==> src/rtl/uart_tx_fifo.sv <==
// uart_tx_fifo: byte FIFO that feeds a uart transmitter one frame at a time
module uart_tx_fifo #(
    parameter int DEPTH  = 16,
    parameter int ADDR_W = 4
) (
    input  logic              clk,
    input  logic              rst,
    input  logic              wr_en,
    input  logic [7:0]        wr_data,
    input  logic              flush,
    input  logic              clr_ovf,
    output logic              full,
    output logic              empty,
    output logic [ADDR_W:0]   count,
    output logic              overflow,
    output logic [7:0]        tx_data,
    output logic              tx_start,
    input  logic              tx_busy
);
    typedef enum logic [1:0] {IDLE, LOAD, WAIT_HI, WAIT_LO} state_t;

    localparam logic [ADDR_W:0] FULL_CNT = (ADDR_W + 1)'(DEPTH);

    state_t            state, state_nx;
    logic [7:0]        mem [DEPTH];
    logic [ADDR_W-1:0] wr_ptr, rd_ptr;
    logic              push, pop, drop;

    assign full     = count == FULL_CNT;
    assign empty    = count == '0;
    assign push     = wr_en && !full && !flush;
    assign drop     = wr_en && full && !flush;
    assign pop      = state == IDLE && !empty && !tx_busy && !flush;
    assign tx_start = state == LOAD;

    // Drain sequencing: pop, pulse start, then wait out one full busy cycle
    always_comb begin
        state_nx = state;
        case (state)
            IDLE:    state_nx = pop ? LOAD : IDLE;
            LOAD:    state_nx = WAIT_HI;
            WAIT_HI: state_nx = tx_busy ? WAIT_LO : WAIT_HI;
            default: state_nx = tx_busy ? WAIT_LO : IDLE;
        endcase
    end

    // Drain state register
    always_ff @(posedge clk or posedge rst) begin
        if (rst)
            state <= IDLE;
        else
            state <= state_nx;
    end

    // Byte storage, left unreset
    always_ff @(posedge clk) begin
        if (push)
            mem[wr_ptr] <= wr_data;
    end

    // Pointers, occupancy, output byte and sticky overflow
    always_ff @(posedge clk or posedge rst) begin
        if (rst) begin
            wr_ptr   <= '0;
            rd_ptr   <= '0;
            count    <= '0;
            tx_data  <= 8'h00;
            overflow <= 1'b0;
        end else begin
            if (flush) begin
                wr_ptr <= '0;
                rd_ptr <= '0;
                count  <= '0;
            end else begin
                if (push)
                    wr_ptr <= wr_ptr + ADDR_W'(1);
                if (pop)
                    rd_ptr <= rd_ptr + ADDR_W'(1);
                if (push != pop)
                    count <= push ? count + (ADDR_W + 1)'(1) : count - (ADDR_W + 1)'(1);
            end
            if (pop)
                tx_data <= mem[rd_ptr];
            if (drop)
                overflow <= 1'b1;
            else if (clr_ovf)
                overflow <= 1'b0;
        end
    end
endmodule

==> config.mk <==
export PLATFORM = asap7
export DESIGN_NAME = uart_tx_fifo
export DESIGN_NICKNAME = d
export VERILOG_FILES = /design/src/rtl/uart_tx_fifo.sv
export SDC_FILE = /design/constraint.sdc
export NUM_CORES = 1
export LEC_CHECK = 0
export BUFFER_PORTS_ARGS = -buffer_cell BUFx4_ASAP7_75t_R
export CAP_MARGIN = 20
export CORE_MARGIN = 1
export CORE_UTILIZATION = 45
export CORNER = TC
export CTS_CLUSTER_DIAMETER = 5
export CTS_CLUSTER_SIZE = 20
export DETAILED_ROUTE_END_ITERATION = 10
export HOLD_SLACK_MARGIN = 3.0
export SLEW_MARGIN = 30
export SYNTH_ARGS = -nofsm -noshare
export SYNTH_HDL_FRONTEND = slang
export SYNTH_SLANG_ARGS = --single-unit
==> constraint.sdc <==
# times in ps, capacitances in fF
create_clock -name clk -period 1010 [get_ports clk]
set_input_delay 303 -clock clk [delete_from_list [all_inputs] [get_ports clk]]
set_output_delay 303 -clock clk [all_outputs]
set_load 10 [all_outputs]
==> results of run 1 <==
## per-stage QoR
stage	cells	hold slack [ps]
2_1_floorplan	859	49.05
3_3_place_gp	938	50.70
3_5_place_dp	940	51.28
4_1_cts	972	51.83
5_1_grt	972	52.53
6_report	972	51.64
## Yosys cell counts (8+ instances only)
cell / instances / area share
OAI21x1: 24 / 0.026
OA211x2: 42 / 0.045
BUFx2: 58 / 0.039
BUFx3: 8 / 0.0065
INVx1: 66 / 0.027
AO33x2: 9 / 0.012
NAND2x1: 138 / 0.11
OR3x1: 22 / 0.018
DFFHQNx1: 128 / 0.35
DFFASRHQNx1: 24 / 0.084
OA21x2: 49 / 0.046
AO21x1: 91 / 0.074
AND2x2: 28 / 0.023
AND4x1: 11 / 0.010
NOR2x1: 74 / 0.060
AND3x1: 11 / 0.0089
## cell families (layout without fill, tap and decap cells)
group | Yosys count | in the layout | synth area share
simple gates | 307 | 307 | 0.2572
compound gates | 235 | 235 | 0.2285
buf+inv | 136 | 135 | 0.07712
other cells | 1 | 24 | 0.0004045
xor+xnor | 5 | 5 | 0.007415
flops | 152 | 152 | 0.4293
## final timing paths
path,startpoint,to,slack [ps],cells past startpoint
setup / recovery,count[0],full,392,4
hold / removal,mem[10][3],mem[10][3],52,1
setup reg to reg,count[0],mem[1][1],570,5
hold reg to reg,mem[10][3],mem[10][3],52,1
max in group asynchronous,rst,tx_data[4],682,4
min in group asynchronous,rst,rd_ptr[0],236,2
## layer usage
| metal | vias to the layer above | GRT usage |
|---|---|---|
| M1 | 2810 | - |
| M2 | 4089 | 0.2235 |
| M3 | 398 | 0.1867 |
| M4 | 44 | 0.01694 |
| M5 | 0 | 0.01832 |
| M6 | 0 | 0 |
| M7 | - | 0 |
## layout make-up
type	count	area [sq um]
fillers	1182	121.1
repair buffers	37	3.791
clock inverters	6	0.5832
tie cells	24	1.050
flip-flops and latches	152	46.42
clock buffers	26	5.147
multi-input cells	547	53.33
well taps	114	3.324
inverters	66	2.887
## power by group through the flow
stage	Combinational [mW]	Clock [mW]	Sequential (mW)
floorplan	0.126	0	0.247
global placement	0.142	0	0.252
detailed placement	0.144	0	0.252
CTS	0.144	0.181	0.247
global route	0.150	0.186	0.248
finish	0.144	0.180	0.246
## state kept, by name (all words and copies together) (netlist names)
signal    flops
tx_data       8
mem         128
overflow      1
wr_ptr        4
count         5
rd_ptr        4
state         2
==> impl_metrics.toml, run 1 <==
[die]
num_rows = 57
ios = 31
die_area_sq_um = 306.3
die_h_microns = 17.50
dieWidth_microns = 17.50
fp.coreArea_sq_um = 237.7
initial_core_util = 0.4550

[sta]
tightest_slew_ps = 202.9
fin_crit_sh = 0.6116
min_period_ps = 617.7
hold_viol_final = 0
rsz0062_at_grt = "false"
timing.final.max_slew_violations = 0
setup_slack_ps = 392.3
setup_tns_ps = 0
finalSetupViolCount = 0
max-slew-margin-rel = 0.3661
finClkSkew_ps = 5.681
timing.fmax_mhz = 1619

[min_path]
min_path_type = "reg -> reg"

[global_route]
grt_util_all_layers = 0.09161
grt_max_degree = 53
grt_pass1_vias = 6593
grt-ovfl-total = 0
grt_pass1_wl_mm = 3.514

[pwr]
switchingPower_mw = 0.1709
power_mw = 0.5701
switching_share = 0.2998
power_frac_comb = 0.253
clkPwrFrac = 0.315
p_seq_frac = 0.432
power.leakage_nw = 104.3
p_int_mw = 0.3991
p_per_area_nw_per_um2 = 4892
vdd_drop_max_uv = 1828

[flow_run]
maxCapViolCount = 0

[setup_path]
cpMaxStageDelayCell = "DFFASRHQNx1"
slowest_delay_ps = 91
critPathArrivalTime_ps = 315
crit_path_end_kind = "primary output"
crit_type = "reg -> out"
cp_top_family = "flip-flops"
critPathLaunchType = "flip-flop"
path_buf_inv = 2
worst_ep_required_time_ps = 707
crit_chain = "AND4x2 > NAND2x1 > INVx1 > BUFx4"
crit_fanout = 10

[clocking]
cts-resized-gates = 0
cts_buffers = 17
htreeDepth = 4
clk_path_buf_depth = 2
cts_setup_buffers = 0
path_clk_slew_ps = 16
cts_hold_buf = 0
clk_latency_ps = 85
cts_tree = "done"
numClockSinks = 152
root_buffer = "BUFx4"

[yosys]
syn_area_per_cell_sq_um = 0.1294
ys_warn_count = 1
yosysUniqueCellTypes = 35
synth_cells = 836
ys_seq_area_frac = 0.4293
ys_ff_latch = 152
ys.flop_type = "DFFHQNx1"
syn_area_sq_um = 108.1
synth_async_sr_flop_share = 0.1579

[placement]
placed_area_sq_um = 110.8
hpwlAfterDp_mm = 1.513
place.port_buffers = 30
pre_cts_ws_ps = 386.7
gp_congestion = 0.5558

[detailed_routing]
viasPerCell = 7.552
wl_m4_microns = 163
dr.pass1.iters = 4
highest_layer = "M5"
dr_wl_m3_mm = 1.117
drc = 0
ant_nets = 0
m2_length_microns = 961
totalWireLength_mm = 2.277
wl_per_cell_microns = 2.343
num_vias = 7341
drt_iter0_markers = 182

[cells_and_area]
syn_to_final_growth_pct = 7.766
finish.utilization = 0.4903
antenna_cells = 0
final_common_cell = "NAND2x1"
fin_nets = 859
final_cell_mix = "NAND2x1, DFFHQNx1, AO21x1, NOR2x1, INVx1"
drive_gt1_frac = 0.2459
design_area_sq_um = 116.5

[outcome]
status = "complete, no violations"
(Power assumes the default switching activity.)
==> run 2: changes to the inputs <==
- ABC_AREA: default -> 1
- clock period: 1010 -> 630 ps (I/O delays scaled with it)
==> impl_metrics.toml, run 2 <==
[pwr]
vdd_drop_max_uv = 2949
power_mw = 0.9663
p_per_area_nw_per_um2 = 8271
power.leakage_nw = 107.0

[min_path]
min_path_type = "reg -> reg"
worstHoldStart = "mem[7][6]"
hold_depth = 2
whs_endpoint = "mem[7][6]"

[yosys]
yosysMostFrequentCell = "DFFHQNx1"
ys_warn_count = 1
ys_seq_area_frac = 0.4394
ys_ff_latch = 152
ys_top_cells_by_area = "DFFHQNx1, OA21x2, AO21x1"
syn_area_per_cell_sq_um = 0.1348
synth.top_cell.area_share = 0.3532
ys.flop_type = "DFFHQNx1"
synth_top_area_cell = "DFFHQNx1"
yosys-top-cells-count = "DFFHQNx1, AO21x1, OA21x2"
syn_area_sq_um = 105.7
yosysUniqueCellTypes = 34
synth_cells = 784
synth_async_sr_flop_share = 0.1579

[cells_and_area]
top_register = "mem"
syn_to_final_growth_pct = 10.57
final_cell_mix = "DFFHQNx1, AO21x1, OA21x2, NAND2x1, NOR2x1"
largest_reg_flops = 128
reg_top3 = "mem (128), tx_data (8), count (5)"
final_common_cell = "DFFHQNx1"
fin_nets = 828
antenna_cells = 0
nFillCells = 1135
drive_gt1_frac = 0.2636

[clocking]
clk_latency_ps = 86
cts_tree = "done"
cts_buffers = 17
cts_setup_buffers = 0
cts_hold_buf = 0
root_buffer = "BUFx4"
clk_path_buf_depth = 2
htreeDepth = 4
path_clk_slew_ps = 17
cts-resized-gates = 0
numClockSinks = 152

[sta]
min_period_ps = 472.7
max-slew-margin-rel = 0.3958
finClkSkew_ps = 6.527
timing.final.max_slew_violations = 0
timing.fmax_mhz = 2116
setup_tns_ps = 0
hold_viol_final = 0
finalSetupViolCount = 0
rsz0062_at_grt = "false"
fin_crit_sh = 0.7503
tightest_slew_ps = 193.3

[detailed_routing]
totalWireLength_mm = 2.118
wl_per_cell_microns = 2.256
drc = 0
ant_nets = 0
num_vias = 6802
drt_iter0_markers = 169
dr.pass1.iters = 3
viasPerCell = 7.244
m2_length_microns = 943
wl_m4_microns = 182
dr_wl_m3_microns = 965

[setup_path]
r2r_start = "rd_ptr[1]"
r2r_end = "tx_data[6]"
r2r_cells = 9
cpMaxStageDelayCell = "DFFASRHQNx1"
critPathArrivalTime_ps = 284
slowest_delay_ps = 84
crit_fanout = 5
worst_ep_required_time_ps = 441
rrSetupSlack_ps = 208
crit_type = "reg -> out"
crit_chain = "NAND2x2 > NOR2x2 > AND2x2 > BUFx4"
crit_path_end_kind = "primary output"
critPathLaunchType = "flip-flop"

[global_route]
grt_max_degree = 34
grt-ovfl-total = 0
grt_util_all_layers = 0.08789
grt_pass1_vias = 6126
grt_pass1_wl_mm = 3.329

[die]
die_h_microns = 17.32
fp.coreArea_sq_um = 231.1
initial_core_util = 0.4573
num_rows = 56
ios = 31
die_area_sq_um = 300.1
dieWidth_microns = 17.32

[placement]
gp_congestion = 0.5592
place.port_buffers = 30
hpwlAfterDp_mm = 1.385

[outcome]
status = "complete, no violations"

[flow_run]
maxCapViolCount = 0
## run 2: critical path: cells and delay by family, from the launching register on
kind	cells	cell delay [ps]
DFF	1	84
and+or+nand+nor	3	77
buffers and inverters	1	35
## run 2: worst max-delay path by stage
stage / start / end / slack (ps)
after global placement: flush / wr_ptr[3] / 115
after detailed placement: flush / mem[15][6] / 109
final: count[2] / full / 157
after global routing: count[2] / full / 146
after CTS: count[0] / full / 154
after floorplan: flush / mem[15][5] / 201
## run 2: report_power, final
part	internal, mW	switching [mW]	leakage, nW
Sequential	0.357	0.0361	31.6
Combinational	0.131	0.154	67.2
Clock	0.156	0.133	8.22
## run 2: stage by stage
step / instances / setup WS [ps] / util / hold slack [ps] / area [sq um]
final: 939 / 157.3 / 0.5056 / 64.94 / 116.8
after global routing: 939 / 145.9 / 0.5056 / 66.66 / 116.8
after detailed placement: 905 / 108.9 / 0.4720 / 64.46 / 109.1
after CTS: 937 / 154.4 / 0.5044 / 65.00 / 116.5
after global placement: 905 / 115.3 / 0.4720 / 64.58 / 109.1
after floorplan: 807 / 200.5 / - / 63.43 / 106.7
## run 2: final cells by class
| type | instances | area (sq um) | area share |
|---|---|---|---|
| clock inverters | 13 | 3.237 | 0.02770 |
| flip-flops and latches | 152 | 46.42 | 0.3974 |
| inverters | 40 | 1.793 | 0.01535 |
| repair buffers | 41 | 4.141 | 0.03544 |
| well taps | 112 | 3.266 | 0.02795 |
| multi-input cells | 538 | 52.68 | 0.4509 |
| clock buffers | 19 | 4.243 | 0.03632 |
| tie cells | 24 | 1.050 | 0.008985 |
## run 2: cells by family after synthesis
logic type      Yosys count  synth area share
simple gates            226            0.1979
compound gates          307            0.2934
xor+xnor                  4          0.006071
flops                   152            0.4394
other cells               1         0.0004140
buf+inv                  93           0.06168
fa+ha+maj                 1          0.001242
## run 2: layer usage
metal	vias to the layer above	track usage	share of wire
M3	323	0.1620	0.46
M4	33	0.02154	0.086
M7	-	0	0
M5	0	0.01611	0.013
M2	3788	0.2322	0.45
M6	0	0	0
M1	2658	-	-
==> run 3: changes to the inputs <==
- clock period: 630 -> 440 ps (I/O delays scaled with it)
==> impl_metrics.toml, run 3 (synthesized netlist as in run 2, its figures left out) <==
[outcome]
status = "complete, no violations"

[clocking]
cts_hold_buf = 0
numClockSinks = 152
path_clk_slew_ps = 17
clk_path_buf_depth = 2
clk_latency_ps = 84
cts_setup_buffers = 0
htreeDepth = 4
cts_tree = "done"
cts-resized-gates = 0
cts_buffers = 17
root_buffer = "BUFx4"

[setup_path]
r2r_cells = 6
crit_type = "reg -> out"
rrSetupSlack_ps = 65
r2r_end = "wr_ptr[3]"
crit_chain = "NAND2x2 > NOR2x2 > AND2x2 > BUFx4"
slowest_delay_ps = 84
critPathArrivalTime_ps = 282
critPathLaunchType = "flip-flop"
worst_ep_required_time_ps = 308
crit_path_end_kind = "primary output"
cpMaxStageDelayCell = "DFFASRHQNx1"
crit_fanout = 5
r2r_start = "count[0]"

[detailed_routing]
dr.pass1.iters = 3
dr_wl_m3_microns = 972
m2_length_microns = 939
wl_per_cell_microns = 2.208
highest_layer = "M5"
drc = 0
viasPerCell = 7.161
drt_iter0_markers = 112
num_vias = 6803
totalWireLength_mm = 2.098
wl_m4_microns = 153
ant_nets = 0

[placement]
hpwlAfterDp_mm = 1.423
place.port_buffers = 30
gp_congestion = 0.5537

[global_route]
grt_max_degree = 33
grt-ovfl-total = 0
grt_pass1_wl_mm = 3.296
grt_util_all_layers = 0.08691
grt_pass1_vias = 6121

[cells_and_area]
largest_reg_flops = 128
final_common_cell = "DFFHQNx1"
fin_nets = 839
final_cell_mix = "DFFHQNx1, AO21x1, OA21x2, NAND2x1, NOR2x1"
drive_gt1_frac = 0.2733
antenna_cells = 0
top_register = "mem"
syn_to_final_growth_pct = 10.57
reg_top3 = "mem (128), tx_data (8), count (5)"
regArea_sq_um = 46.42
nFillCells = 1174
multi_input_comb_area_sq_um = 52.68

[die]
ios = 31
dieWidth_microns = 17.32
initial_core_util = 0.4573
num_rows = 56
die_h_microns = 17.32
die_area_sq_um = 300.1
fp.coreArea_sq_um = 231.1

[sta]
rsz0062_at_grt = "false"
min_period_ps = 414.3
finClkSkew_ps = 5.247
timing.fmax_mhz = 2414
fin_crit_sh = 0.9416
finalSetupViolCount = 0
max-slew-margin-rel = 0.4761
tightest_slew_ps = 167.7
setup_tns_ps = 0
timing.final.max_slew_violations = 0
hold_viol_final = 0

[min_path]
min_path_type = "in -> async"

[pwr]
switchingPower_mw = 0.4447
clkPwrFrac = 0.311
power.leakage_nw = 110.6
p_seq_frac = 0.399
p_per_area_nw_per_um2 = 12080
vdd_drop_max_uv = 4592
switching_share = 0.3150
p_int_mw = 0.9669
power_frac_comb = 0.290
power_mw = 1.412

[flow_run]
maxCapViolCount = 0
## run 3: cell types whose count changed in the layout (fill, tap and decap cells not counted), sizes merged
cell     previous run  this run
CKINVDC             9         1
INV                44        48
BUF                60        75
## run 3: cell type report
type	instances	area share
Multi-Input combinational cell	538	0.4509
Clock inverter	9	0.008861
Timing Repair Buffer	52	0.04518
Sequential cell	152	0.3974
Inverter	40	0.01535
Tie cell	24	0.008985
Clock buffer	23	0.04543
Tap cell	112	0.02795
## run 3: power by group through the flow
stage / clock [mW] / combinational (mW) / sequential, mW
CTS: 0.442 / 0.411 / 0.564
global route: 0.455 / 0.427 / 0.567
global placement: 0 / 0.407 / 0.575
finish: 0.439 / 0.409 / 0.563
floorplan: 0 / 0.351 / 0.568
detailed placement: 0 / 0.410 / 0.576
## run 3: per-layer routing
| metal | up-vias | GRT usage |
|---|---|---|
| M4 | 31 | 0.01998 |
| M1 | 2680 | - |
| M3 | 285 | 0.1624 |
| M5 | 0 | 0.01946 |
| M6 | 0 | 0 |
| M2 | 3807 | 0.2249 |
| M7 | - | 0 |
## run 3: per-stage QoR
step	utilization	instances	hold slack (ps)	setup WS [ps]	area [sq um]
finish	0.5056	950	59.09	25.69	116.8
global route	0.5056	950	54.64	14.03	116.8
CTS	0.5044	948	65.10	22.95	116.5
detailed placement	0.4769	916	64.56	6.059	110.2
global placement	0.4769	916	64.62	12.61	110.2
floorplan	-	807	63.43	67.52	106.7
## run 3: worst max-delay path by stage
stage                            end  startpoint  cells past startpoint
after global placement     wr_ptr[3]       flush                      7
after detailed placement   wr_ptr[3]       flush                      7
after floorplan           mem[15][5]       flush                     10
final                           full    count[2]                      4
after global routing            full    count[2]                      4
after CTS                       full    count[2]                      4
## run 3: critical path, delay by kind of cell, from the launching register on
kind                   cells  cell delay [ps]
DFF                        1               84
and+or+nand+nor            3               77
buffers and inverters      1               35
